[src/rtl/pid_velocity_if.sv]
// Signal bundle between a velocity controller and its sample source / output consumer.
// The master drives the sample and the gains. The slave returns the drive command and status.
interface pid_velocity_if #(
    parameter int DATA_W = 9,
    parameter int GAIN_W = 4
);
    logic              en;
    logic              sample_valid;
    logic [DATA_W-1:0] setpoint;
    logic [DATA_W-1:0] current_vel;
    logic [GAIN_W-1:0] kp;
    logic [GAIN_W-1:0] ki;
    logic [GAIN_W-1:0] kd;
    logic [DATA_W-1:0] vel_output;
    logic              out_valid;
    logic              busy;
    logic              sat_flag;

    modport master (
        output en, sample_valid, setpoint, current_vel, kp, ki, kd,
        input  vel_output, out_valid, busy, sat_flag
    );

    modport slave (
        input  en, sample_valid, setpoint, current_vel, kp, ki, kd,
        output vel_output, out_valid, busy, sat_flag
    );
endinterface

[src/rtl/pid_velocity_ctrl.sv]
// Multi-cycle PID velocity controller. Each sample runs through ERR -> MULT -> SUM -> OUT.
// Optional macro PID_INTEGRAL_EN adds the clamped integrator and the ki term.
// Without that macro the block is a PD controller with the same latency.
module pid_velocity_ctrl #(
    parameter int DATA_W = 9,
    parameter int GAIN_W = 4,
    parameter int FRAC_W = 2,
    parameter int I_LIM  = 1023
) (
    input logic         clk,
    input logic         rst,
    pid_velocity_if.slave bus
);
    localparam int E_W   = DATA_W + 1;
    localparam int DE_W  = DATA_W + 2;
    localparam int ACC_W = $clog2(I_LIM + 1) + DATA_W + 2;
    localparam int G_W   = GAIN_W + 1;
    localparam int SUM_W = ACC_W + G_W + 2;

    localparam logic signed [SUM_W-1:0] OUT_MAX = {{(SUM_W-DATA_W){1'b0}}, {DATA_W{1'b1}}};

    typedef enum logic [2:0] {IDLE, ERR, MULT, SUM, OUT} state_t;

    state_t state, next_state;

    logic [DATA_W-1:0]       sp_r, cv_r, vel_r;
    logic [GAIN_W-1:0]       kp_r, kd_r;
    logic signed [E_W-1:0]   e_r, e_prev, e_calc;
    logic signed [DE_W-1:0]  de_r, de_calc;
    logic signed [SUM_W-1:0] p_r, i_r, d_r, s_r;
    logic signed [G_W-1:0]   gkp, gkd;
    logic                    sat_r, out_valid_r;

    assign e_calc  = $signed({1'b0, sp_r}) - $signed({1'b0, cv_r});
    assign de_calc = DE_W'(e_calc) - DE_W'(e_prev);
    assign gkp     = $signed({1'b0, kp_r});
    assign gkd     = $signed({1'b0, kd_r});

`ifdef PID_INTEGRAL_EN
    localparam logic signed [ACC_W-1:0] I_MAX = ACC_W'(I_LIM);
    localparam logic signed [ACC_W-1:0] I_MIN = -ACC_W'(I_LIM);

    logic [GAIN_W-1:0]       ki_r;
    logic signed [ACC_W-1:0] acc, acc_sum, acc_next;
    logic signed [G_W-1:0]   gki;

    assign gki     = $signed({1'b0, ki_r});
    assign acc_sum = acc + ACC_W'(e_calc);

    // Integrator update, clamped symmetrically so the I term cannot wind up without bound.
    always_comb begin
        acc_next = acc_sum;
        if (acc_sum > I_MAX) begin
            acc_next = I_MAX;
        end else if (acc_sum < I_MIN) begin
            acc_next = I_MIN;
        end
    end
`else
    wire unused_ki = ^bus.ki;
`endif

    // State register. Reset drops any sample that is in progress.
    always_ff @(posedge clk or posedge rst) begin
        if (rst) begin
            state <= IDLE;
        end else begin
            state <= next_state;
        end
    end

    // Sequencing. A new sample is accepted only from IDLE, so strobes that arrive while busy are dropped.
    always_comb begin
        next_state = state;
        bus.busy   = 1'b1;
        case (state)
            IDLE: begin
                bus.busy = 1'b0;
                if (bus.en && bus.sample_valid) begin
                    next_state = ERR;
                end
            end
            ERR:     next_state = MULT;
            MULT:    next_state = SUM;
            SUM:     next_state = OUT;
            OUT:     next_state = IDLE;
            default: next_state = IDLE;
        endcase
    end

    // Datapath. Each stage is registered, and the result and its valid strobe are registered together in OUT.
    always_ff @(posedge clk or posedge rst) begin
        if (rst) begin
            sp_r        <= '0;
            cv_r        <= '0;
            kp_r        <= '0;
            kd_r        <= '0;
            e_r         <= '0;
            de_r        <= '0;
            e_prev      <= '0;
            p_r         <= '0;
            i_r         <= '0;
            d_r         <= '0;
            s_r         <= '0;
            vel_r       <= '0;
            sat_r       <= 1'b0;
            out_valid_r <= 1'b0;
`ifdef PID_INTEGRAL_EN
            ki_r        <= '0;
            acc         <= '0;
`endif
        end else begin
            out_valid_r <= 1'b0;
            case (state)
                IDLE: begin
                    if (!bus.en) begin
                        e_prev <= '0;
`ifdef PID_INTEGRAL_EN
                        acc    <= '0;
`endif
                    end else if (bus.sample_valid) begin
                        sp_r <= bus.setpoint;
                        cv_r <= bus.current_vel;
                        kp_r <= bus.kp;
                        kd_r <= bus.kd;
`ifdef PID_INTEGRAL_EN
                        ki_r <= bus.ki;
`endif
                    end
                end
                ERR: begin
                    e_r  <= e_calc;
                    de_r <= de_calc;
`ifdef PID_INTEGRAL_EN
                    acc  <= acc_next;
`endif
                end
                MULT: begin
                    p_r <= SUM_W'(gkp) * SUM_W'(e_r);
                    d_r <= SUM_W'(gkd) * SUM_W'(de_r);
`ifdef PID_INTEGRAL_EN
                    i_r <= SUM_W'(gki) * SUM_W'(acc);
`else
                    i_r <= '0;
`endif
                end
                SUM: begin
                    s_r <= (p_r + i_r + d_r) >>> FRAC_W;
                end
                OUT: begin
                    if (s_r < 0) begin
                        vel_r <= '0;
                        sat_r <= 1'b1;
                    end else if (s_r > OUT_MAX) begin
                        vel_r <= '1;
                        sat_r <= 1'b1;
                    end else begin
                        vel_r <= s_r[DATA_W-1:0];
                        sat_r <= 1'b0;
                    end
                    e_prev      <= e_r;
                    out_valid_r <= 1'b1;
                end
                default: ;
            endcase
        end
    end

    assign bus.vel_output = vel_r;
    assign bus.sat_flag   = sat_r;
    assign bus.out_valid  = out_valid_r;
endmodule

[src/flat_wrapper.sv]
// flat-port wrapper written by rule: the top's interface ports become plain ports
module pid_velocity_ctrl_flat 
#(
    parameter int DATA_W = 9,
    parameter int GAIN_W = 4,
    parameter int FRAC_W = 2,
    parameter int I_LIM  = 1023
)
  (clk, rst, bus_en, bus_sample_valid, bus_setpoint, bus_current_vel, bus_kp, bus_ki, bus_kd, bus_vel_output, bus_out_valid, bus_busy, bus_sat_flag);
  pid_velocity_if #(.DATA_W(DATA_W), .GAIN_W(GAIN_W)) bus_i ();
  input logic clk;
  input logic rst;
  input wire logic [$bits(bus_i.en)-1:0] bus_en;
  input wire logic [$bits(bus_i.sample_valid)-1:0] bus_sample_valid;
  input wire logic [$bits(bus_i.setpoint)-1:0] bus_setpoint;
  input wire logic [$bits(bus_i.current_vel)-1:0] bus_current_vel;
  input wire logic [$bits(bus_i.kp)-1:0] bus_kp;
  input wire logic [$bits(bus_i.ki)-1:0] bus_ki;
  input wire logic [$bits(bus_i.kd)-1:0] bus_kd;
  output wire logic [$bits(bus_i.vel_output)-1:0] bus_vel_output;
  output wire logic [$bits(bus_i.out_valid)-1:0] bus_out_valid;
  output wire logic [$bits(bus_i.busy)-1:0] bus_busy;
  output wire logic [$bits(bus_i.sat_flag)-1:0] bus_sat_flag;
  assign bus_i.en = bus_en;
  assign bus_i.sample_valid = bus_sample_valid;
  assign bus_i.setpoint = bus_setpoint;
  assign bus_i.current_vel = bus_current_vel;
  assign bus_i.kp = bus_kp;
  assign bus_i.ki = bus_ki;
  assign bus_i.kd = bus_kd;
  assign bus_vel_output = bus_i.vel_output;
  assign bus_out_valid = bus_i.out_valid;
  assign bus_busy = bus_i.busy;
  assign bus_sat_flag = bus_i.sat_flag;
  pid_velocity_ctrl #(.DATA_W(DATA_W), .GAIN_W(GAIN_W), .FRAC_W(FRAC_W), .I_LIM(I_LIM)) u_core (.clk(clk), .rst(rst), .bus(bus_i));
endmodule
[config.mk]
export PLATFORM = asap7
export DESIGN_NAME = pid_velocity_ctrl_flat
export DESIGN_NICKNAME = d
export VERILOG_FILES = /design/src/rtl/pid_velocity_if.sv /design/src/rtl/pid_velocity_ctrl.sv /design/src/flat_wrapper.sv
export SDC_FILE = /design/constraint.sdc
export NUM_CORES = 1
export LEC_CHECK = 0
export ABC_AREA = 1
export BUFFER_PORTS_ARGS = -buffer_cell BUFx2_ASAP7_75t_R
export CAP_MARGIN = 20
export CORE_ASPECT_RATIO = 1.2
export CORE_MARGIN = 2.5
export CORE_UTILIZATION = 55
export CORNER = WC
export DETAILED_ROUTE_END_ITERATION = 8
export PLACE_DENSITY_LB_ADDON = 0.05
export SYNTH_ARGS = -nofsm -noshare
export SYNTH_HDL_FRONTEND = slang
export SYNTH_SLANG_ARGS = --single-unit
export TNS_END_PERCENT = 30
[constraint.sdc]
# times in ps, capacitances in fF
create_clock -name clk -period 1001 [get_ports clk]
set_input_delay 200.2 -clock clk [delete_from_list [all_inputs] [get_ports clk]]
set_output_delay 200.2 -clock clk [all_outputs]
set_load 10 [all_outputs]
* Word-level counts from Yosys, hierarchy flattened *
Cells that the tools add are included.

word-level totals
  bits in registers = 153
  bits of input ports = 34
  output and inout port bits = 12

cells by class
  multipliers = 2
  equality and inequality tests = 6
  order comparisons = 2
  multiplexer cells = 10
  add/sub/neg operators = 3
  reduce and logical (&&, ||, !) cells = 5

operators with widths
  operator                count
  $add A28 B28 Y28        1
  $gt A26 B10 Y1 const B  1
  $lt A26 B1 Y1 const B   1
  $pmux W10 S2            1
  $mux W9                 2
  $mul A5 B11 Y16         1
  $mul A5 B10 Y15         1
  $pmux W3 S4             1
  $sub A10 B10 Y11        1
  $mux W10                1
  $sub A9 B9 Y10          1
  $eq A3 B2 Y1 const B    2
  $mux W1                 4
  $eq A3 B1 Y1 const B    1
  $eq A3 B3 Y1 const B    1
  $logic_not A3 Y1        1
  $mux W3                 1
  $reduce_and A3 Y1       1
  $ne A2 B1 Y1 const B    1
  $ne A2 B2 Y1 const B    1
  $reduce_and A2 Y1       1
  $reduce_bool A2 Y1      1
  $logic_and A1 B1 Y1     1

* Logic depth before layout (Yosys ltp) *
Gate-level depths: netlist of run 1.

  word-level depth = 3
  mapped depth = 22

* Worst setup path after synthesis of run 1 *
OpenSTA, ideal clock, no wires.

  path type = reg-to-reg
  from = register u_core.kd_r[2]
  to = register u_core.d_r[11]
  slack = 191.2 ps
  clock period less this slack = 809.8 ps
  path buffers = 1
  arrival time = 774.9 ps
  stages on the path, launching flop included = 19
  data required time = 966.1 ps
  path through = DFFASRHQNx1 > BUFx2 > NOR2x1 > XOR2x2 > FAx1 > INVx1 > FAx1 > NOR2x1 > INVx1 > AND2x2 > NAND2x1 > AO21x1 > INVx1 > AOI21x1 > INVx1 > AO21x1 > AO21x1 > XOR2x2 > AO21x1

on the way
  cells in the longest elaborated chain, start to end = 1

RTL lines
  element                 line                      source
  from (decl)             pid_velocity_ctrl.sv:27   logic [GAIN_W-1:0] kp_r, kd_r;
  from (signal assigned)  pid_velocity_ctrl.sv:125  kd_r <= bus.kd;
  $mul A5 B11 Y16         pid_velocity_ctrl.sv:140  d_r <= SUM_W'(gkd) * SUM_W'(de_r);
  to (signal assigned)    pid_velocity_ctrl.sv:140
  to (decl)               pid_velocity_ctrl.sv:30   logic signed [SUM_W-1:0] p_r, i_r, d_r, s_r;

No other way between the ends.
A chain may end at the register's enable or synchronous reset.

* Worst setup path after layout of run 1 *
  from = register u_core.d_r[3]
  to = register u_core.s_r[13]

on the way
  cells in the longest elaborated chain, start to end = 1

RTL lines
  element               line                      source
  $add A28 B28 Y28      pid_velocity_ctrl.sv:148  s_r <= (p_r + i_r + d_r) >>> FRAC_W;
  to (signal assigned)  pid_velocity_ctrl.sv:148
  to (decl)             pid_velocity_ctrl.sv:30

No other way between the ends.

==> run summary, run 1 <==
drt via density = 6.11
Hold Crit Class = register to register
Synth Flop Type = DFFASRHQNx1
Fin. Hold Viols = 0
RSZ-0062 raised after global routing = false
Final Skew = 8.10 ps
final max-slew violation count = 0
setup tns final = 0 ps
commonest non-fill, non-tap cell in the layout = NOR2x1
Worst R2R Setup Slack = 157 ps
DR vias = 8117
GRT overflow = 0
largest net degree at the start of global routing = 64
crit path max fanout = 3
GR peak layer = M3
Resized cells post-CTS = 0
Root Buffer = BUFx4
Critical Path AT = 930 ps
number of max-cap violations = 0
hold path start = u_core.bus.vel_output[5]$_DFFE_PP0P_
hpwl dp = 1.77 mm
most frequent cells in the layout = NOR2x1 (199), INVx1 (155), DFFASRHQNx1 (115), TIEHIx1 (115), AO21x1 (108)
sequential share of the synthesized area = 0.323
Yosys reg bits = 115
row count = 62
Hold Path Cell Cnt = 1
Final Wtd Congestion = 0.555
DP Area = 144 um2
TritonCTS buffer count = 17
r2r endpoint = u_core.s_r[13]$_DFFE_PP0P_
critical path launch point = u_core.d_r[3]$_DFFE_PP0P_
Async SR Flop Fraction = 1.00
slew margin rel. = 0.139
Worst Setup EP = u_core.s_r[13]$_DFFE_PP0P_
Die W = 19.3 um
n_diodes = 0
port bufs = 41
Residual DRC = 0
Worst-path clk slew = 21 ps
Netlist cell types = 37
# H-tree levels = 4
GRT Overall Usage = 0.0638
M4 usage = 0.0192
Ys Warns = 1
reg2reg start = u_core.d_r[3]$_DFFE_PP0P_
clock latency at the later pin of the worst-skew pair = 125 ps
status = finished clean
initial DRC count = 169
Synth-to-Final Area Change = 10.6%
Crit Path Category = register to register
Final Cycle Share = 0.843
Max Clk Rate = 1.19 GHz
fin nets = 1269
GRT M3 Usage = 0.148
starting density of the core = 0.566
Die Span Y = 22.2 um
CORE AREA = 239 um2
vias in the first global route = 7802
postcts setup bufs = 0
fraction of layout cells with a size suffix above 1 = 0.238
WL/cell = 1.61 um
final number of setup-violating endpoints = 0
CP required = 1087 ps
clk buf depth = 2
Synth Cell Area = 135 um2
global-route wire length before repair = 3.60 mm
R2R depth = 22
Slew @ Worst Pin = 275 ps
Critical Path End Type = register
antenna viol nets, final = 0
Avg Inst Size Synth = 0.128 um2
Synth Instances = 1053
Final min period = 844 ps
clock sink count = 115
Die Area = 428 um2
# hold bufs at CTS = 0
post-route cell area = 149 um2
num ports = 46
M2 GRT Util = 0.123
drt first pass iters = 3
startpoint types = register
TritonCTS clock tree = done
final WL = 2.13 mm
==> flip-flops by register name (all words and copies together), names as in the netlist, 10 cells and up <==
name           flops
u_core.e_prev     10
u_core.d_r        15
u_core.s_r        15
u_core.e_r        10
u_core.p_r        14
u_core.de_r       11
==> cell usage after synthesis (2+ instances only) <==
cell | instances | share of area
AO221x1 | 4 | 0.0043
OR4x1 | 2 | 0.0015
INVx1 | 156 | 0.051
OA22x2 | 2 | 0.0022
BUFx2 | 44 | 0.024
XNOR2x1 | 3 | 0.0039
NOR2x1 | 199 | 0.13
NOR3x1 | 2 | 0.0024
NAND2x1 | 49 | 0.032
AO22x1 | 16 | 0.016
NAND3x1 | 2 | 0.0024
OR2x2 | 7 | 0.0045
AND4x1 | 2 | 0.0015
NAND2x2 | 6 | 0.0065
OA21x2 | 20 | 0.015
NOR2x2 | 8 | 0.0086
OAI21x1 | 43 | 0.037
AOI21x1 | 27 | 0.023
OAI22x1 | 4 | 0.0043
BUFx6f | 2 | 0.0022
FAx1 | 44 | 0.066
AO21x1 | 108 | 0.070
XNOR2x2 | 15 | 0.018
MAJx2 | 11 | 0.011
AND2x2 | 53 | 0.034
INVx2 | 7 | 0.0030
DFFASRHQNx1 | 115 | 0.32
OR3x1 | 12 | 0.0078
XOR2x2 | 70 | 0.083
AND3x1 | 13 | 0.0084
==> critical path, cell delays in order, from the launching register on <==
cell,delay (ps)
DFFASRHQNx1,112
NOR2x1,33
INVx1,17
AND2x2,35
AND3x1,25
AO21x1,36
INVx1,18
NOR2x1,15
OA22x2,41
FAx1,40
INVx1,38
OAI21x1,23
OA21x2,40
NOR2x1,16
OR3x1,46
AND2x2,34
NAND2x1,21
AOI21x1,22
AND2x2,36
AO21x1,38
FAx1,58
AND2x2,41
AOI21x1,18
==> routing by layer <==
| metal | wire length (um) | part of all wire |
|---|---|---|
| M5 | 49 | 0.023 |
| M3 | 1200 | 0.56 |
| M6 | 0 | 0 |
| M7 | 0 | 0 |
| M2 | 760 | 0.36 |
| M4 | 127 | 0.060 |
==> per-stage QoR <==
stage               hold WS (ps)  std cells  setup slack, ps   util
CTS                         81.8       1328              151  0.626
global placement            81.4       1296              161  0.604
floorplan                   78.1       1167              191      -
global route                84.6       1328              111  0.626
finish                      81.2       1328              157  0.626
detailed placement          81.8       1296              157  0.604
==> how the worst min path moves through the flow <==
stage                                            to  slack, ps
2_1_floorplan             u_core.s_r[1]$_DFFE_PP0P_         78
3_3_place_gp              u_core.s_r[1]$_DFFE_PP0P_         81
3_5_place_dp   u_core.bus.vel_output[5]$_DFFE_PP0P_         82
4_1_cts        u_core.bus.vel_output[5]$_DFFE_PP0P_         82
5_1_grt                   u_core.s_r[1]$_DFFE_PP0P_         85
6_report       u_core.bus.vel_output[5]$_DFFE_PP0P_         81
==> kinds of logic after synthesis <==
kind of cell / synth area share
XOR/XNOR: 0.106
AND/OR/NAND/NOR: 0.239
other: 0.000324
adder cells (fa/ha/maj): 0.0772
buffers and inverters: 0.0815
AO/OA/AOI/OAI: 0.174
flip-flops: 0.323
==> cell type report <==
| type | instances | area [um2] |
|---|---|---|
| multi-input combinational | 725 | 80.5 |
| clock buffer | 24 | 4.65 |
| tie | 115 | 5.03 |
| sequential | 115 | 43.6 |
| clock inverter | 8 | 0.773 |
| timing repair buffer | 52 | 3.88 |
| inverter | 165 | 7.46 |
| fill | 1385 | 89.2 |
| tap | 124 | 3.62 |
Power of run 1 is left out: the tool's default activity adds up to more than one toggle a clock period on the data nets, which glitch-free logic cannot reach.
==> run 2: changes to the inputs <==
==> constraint.sdc (replaced) <==
# times in ps, capacitances in fF
create_clock -name clk -period 870 [get_ports clk]
set_input_delay 174 -clock clk [delete_from_list [all_inputs] [get_ports clk]]
set_output_delay 174 -clock clk [all_outputs]
set_load 10 [all_outputs]
==> run summary, run 2 (synthesized netlist as in run 1, its figures left out) <==
CP max stage cell = DFFASRHQNx1
final number of setup-violating endpoints = 0
WL/cell = 1.62 um
Slowest Stage Delay on Critical Path = 106 ps
Die Span Y = 22.2 um
Final Skew = 7.43 ps
Critical Path End Type = register
DR vias = 8119
final WL = 2.17 mm
CP required = 958 ps
Hold Crit Class = input port to register
TritonCTS buffer count = 17
number of max-cap violations = 0
Slew @ Worst Pin = 253 ps
clock latency at the later pin of the worst-skew pair = 125 ps
commonest non-fill, non-tap cell in the layout = NOR2x1
vias in the first global route = 7891
status = finished clean
hpwl dp = 1.79 mm
num ports = 46
top flop regs = u_core.d_r (15), u_core.s_r (15), u_core.p_r (14)
FF/Latch Area = 43.6 um2
Critical Path AT = 918 ps
RSZ-0062 raised after global routing = false
GRT overflow = 0
CORE AREA = 239 um2
hold path start = bus_current_vel[1]
global-route wire length before repair = 3.67 mm
Final Wtd Congestion = 0.556
WL M4 = 116 um
starting density of the core = 0.566
most frequent cells in the layout = NOR2x1 (199), INVx1 (155), DFFASRHQNx1 (115), TIEHIx1 (115), AO21x1 (108)
Worst-path clk slew = 22 ps
drt first pass iters = 4
# H-tree levels = 4
startpoint types = register
Filler cells = 1368
Final Cycle Share = 0.954
port bufs = 41
Root Buffer = BUFx4
M2 wire length = 796 um
Max Clk Rate = 1.20 GHz
clock sink count = 115
post-route cell area = 150 um2
postcts setup bufs = 0
area of the multi-input gates = 80.5 um2
TritonCTS clock tree = done
Die Area = 428 um2
clk buf depth = 2
n_diodes = 0
WL M3 = 1.21 mm
antenna viol nets, final = 0
Synth-to-Final Area Change = 11.2%
slew margin rel. = 0.210
critical path launch point = u_core.p_r[3]$_DFFE_PP0P_
drt via density = 6.06
fraction of layout cells with a size suffix above 1 = 0.246
crit path max fanout = 3
reg2reg start = u_core.p_r[3]$_DFFE_PP0P_
Resized cells post-CTS = 0
Residual DRC = 0
initial DRC count = 136
setup tns final = 0 ps
fin nets = 1282
largest net degree at the start of global routing = 65
CP Cell Sequence = NOR2x1 > INVx1 > AND2x2 > AND3x1 > AO21x1 > INVx1 > NOR2x1 > OA22x2 > FAx1 > INVx1 > OAI21x1 > OA21x2 > NOR2x1 > OR3x1 > AND2x2 > NAND2x1 > AOI21x1 > AND2x2 > AO21x1 > FAx1 > AND2x2 > AOI21x1
Die W = 19.3 um
Final min period = 830 ps
Fin. Hold Viols = 0
final max-slew violation count = 0
Placed Cells = 1306
# hold bufs at CTS = 0
DP Area = 145 um2
most used cell, CP = AND2x2
hold_ws = 78.5 ps
GRT Overall Usage = 0.0651
filler-free cell count of the finished design = 1340
Crit Path Category = register to register
row count = 62
[run 2: changes by cell type in the layout (fill, tap and decap cells not counted), moves of 2 or more]
| cell | before | now |
|---|---|---|
| BUFx2 | 50 | 65 |
| INVx6 | 2 | 0 |
| BUFx8 | 5 | 2 |
| INVx4 | 7 | 4 |
| BUFx10 | 18 | 20 |
| BUFx3 | 0 | 2 |
[run 2: through the flow]
step | setup slack, ps | utilization
2_1_floorplan | 60.2 | -
3_3_place_gp | 31.7 | 0.607
6_report | 40.1 | 0.629
3_5_place_dp | 27.0 | 0.607
4_1_cts | 21.9 | 0.628
5_1_grt | 1.65 | 0.629
[run 2: area by class of cell]
class	count	area share
timing repair buffer	65	0.0320
clock buffer	26	0.0317
tap	124	0.0241
tie	115	0.0335
sequential	115	0.290
clock inverter	5	0.00301
inverter	165	0.0497
multi-input combinational	725	0.536
[run 2: final timing paths]
check / end / slack, ps / cells after the start
worst max-delay path: u_core.s_r[13]$_DFFE_PP0P_ / 40 / 22
worst min-delay path: u_core.cv_r[1]$_DFFE_PP0P_ / 78 / 2
min in group asynchronous: u_core.s_r[11]$_DFFE_PP0P_ / 100 / 2
worst max register to register: u_core.s_r[13]$_DFFE_PP0P_ / 40 / 22
worst min register to register: u_core.bus.vel_output[0]$_DFFE_PP0P_ / 81 / 1
max in group asynchronous: u_core.kd_r[3]$_DFFE_PP0P_ / 577 / 3
[run 2: metal layers]
| metal | vias up | global-route usage | share of wire |
|---|---|---|---|
| M4 | 32 | 0.0190 | 0.054 |
| M6 | 0 | 0 | 0 |
| M2 | 4520 | 0.129 | 0.37 |
| M3 | 211 | 0.149 | 0.56 |
| M7 | - | 0 | 0 |
| M5 | 0 | 0.0157 | 0.018 |
| M1 | 3356 | - | - |
[run 2: worst max-delay path, delay by kind of cell, from the launching register on]
| kind | cells | cell delay, ps |
|---|---|---|
| AND/OR/NAND/NOR | 10 | 302 |
| AO/OA/AOI/OAI | 7 | 216 |
| flip-flops | 1 | 106 |
| adder cells (fa/ha/maj) | 2 | 100 |
| buffers and inverters | 3 | 68 |
Power of run 2 is left out for the same reason.
==> run 3: changes to the inputs <==
--- a/config.mk
+++ b/config.mk
@@ -13,7 +13,7 @@
 export CORE_UTILIZATION = 55
 export CORNER = WC
 export DETAILED_ROUTE_END_ITERATION = 8
-export PLACE_DENSITY_LB_ADDON = 0.05
+export PLACE_DENSITY = 0.75
 export SYNTH_ARGS = -nofsm -noshare
 export SYNTH_HDL_FRONTEND = slang
 export SYNTH_SLANG_ARGS = --single-unit
==> run summary, run 3 (synthesized netlist as in run 1, its figures left out) <==
status = finished clean
Hold Path Cell Cnt = 2
clock latency at the later pin of the worst-skew pair = 125 ps
top flop regs = u_core.d_r (15), u_core.s_r (15), u_core.p_r (14)
CP max stage cell = DFFASRHQNx1
row count = 62
drt first pass iters = 4
hpwl dp = 1.76 mm
vias in the first global route = 7932
num ports = 46
number of cells on the critical path = 22
Placed Cells = 1304
Final min period = 838 ps
Slew @ Worst Pin = 224 ps
clk buf depth = 2
area of the multi-input gates = 80.5 um2
largest net degree at the start of global routing = 60
Die W = 19.3 um
final number of setup-violating endpoints = 0
antenna viol nets, final = 0
number of max-cap violations = 0
# H-tree levels = 4
CP Cell Sequence = NOR2x1 > INVx1 > AND2x2 > AND3x1 > AO21x1 > INVx1 > NOR2x1 > OA22x2 > FAx1 > INVx1 > OAI21x1 > OA21x2 > NOR2x1 > OR3x1 > AND2x2 > NAND2x2 > AOI21x1 > AND2x2 > AO21x1 > FAx1 > AND2x2 > AOI21x1
TritonCTS clock tree = done
fraction of layout cells with a size suffix above 1 = 0.248
Die Area = 428 um2
global-route wire length before repair = 3.61 mm
final setup margin = 31.6 ps
Hold Crit Class = input port to register
Final Skew = 8.60 ps
DP Area = 145 um2
Synth-to-Final Area Change = 11.5%
pre-CTS WS = 18.9 ps
drt via density = 6.12
final max-slew violation count = 0
Worst-path clk slew = 23 ps
Final Cycle Share = 0.964
startpoint types = register
WL/cell = 1.59 um
Die Span Y = 22.2 um
clock sink count = 115
initial DRC count = 173
Residual DRC = 0
CP required = 956 ps
starting density of the core = 0.566
slew margin rel. = 0.301
DR vias = 8213
GRT overflow = 0
post-route cell area = 151 um2
Slowest Stage Delay on Critical Path = 108 ps
CORE AREA = 239 um2
Crit Path Category = register to register
GRT Overall Usage = 0.0634
most frequent cells in the layout = NOR2x1 (199), INVx1 (155), DFFASRHQNx1 (115), TIEHIx1 (115), AO21x1 (108)
most used cell, CP = AND2x2
Filler cells = 1308
Final Wtd Congestion = 0.556
Buf+Inv Stages, Crit Path = 3
Critical Path AT = 924 ps
fin nets = 1285
Fin. Hold Viols = 0
commonest non-fill, non-tap cell in the layout = NOR2x1
FF/Latch Area = 43.6 um2
final WL = 2.13 mm
port bufs = 41
filler-free cell count of the finished design = 1342
Critical Path End Type = register
crit path max fanout = 3
Max Clk Rate = 1.19 GHz
R2R depth = 22
Crit path max-delay family = simple AND/OR/NAND/NOR gates
TritonCTS buffer count = 17
Root Buffer = BUFx4
n_diodes = 0
run 3: layout make-up:
cell class | instances | share of cell area
clock buffers | 25 | 0.0322
clock inverters | 5 | 0.00300
inverters | 165 | 0.0496
multi-input cells | 725 | 0.535
flip-flops and latches | 115 | 0.289
well taps | 124 | 0.0240
tie cells | 115 | 0.0334
repair buffers | 68 | 0.0338
run 3: per-layer routing:
metal,vias to the layer above,routed length [um],GRT usage
M5,0,30,0.0130
M2,4605,755,0.124
M4,29,133,0.0199
M6,0,0,0
M7,-,0,0
M3,220,1210,0.147
M1,3359,-,-
run 3: final timing paths:
check                                                  endpoint  slack, ps                            startpoint
min in group asynchronous            u_core.s_r[11]$_DFFE_PP0P_         98                                   rst
max reg2reg                          u_core.s_r[13]$_DFFE_PP0P_         32             u_core.d_r[3]$_DFFE_PP0P_
max in group asynchronous            u_core.cv_r[0]$_DFFE_PP0P_        573                                   rst
max                                  u_core.s_r[13]$_DFFE_PP0P_         32             u_core.d_r[3]$_DFFE_PP0P_
min reg2reg                u_core.bus.vel_output[0]$_DFFE_PP0P_         81  u_core.bus.vel_output[0]$_DFFE_PP0P_
min                                  u_core.cv_r[3]$_DFFE_PP0P_         79                    bus_current_vel[3]
run 3: repair_timing:
action | in CTS | in global routing
endpoints found under the setup margin | 0 | 1
hold buffers | 0 | 0
setup buffers | 0 | 8
gates resized for setup | 0 | 1
run 3: per-stage QoR:
step                utilization  TNS [ps]  hold slack (ps)
floorplan                     -         0             78.1
detailed placement        0.606         0             81.9
CTS                       0.628         0             75.7
global placement          0.606         0             81.8
finish                    0.631         0             78.6
global route              0.631     -2.77             70.9
Power of run 3 is left out for the same reason.
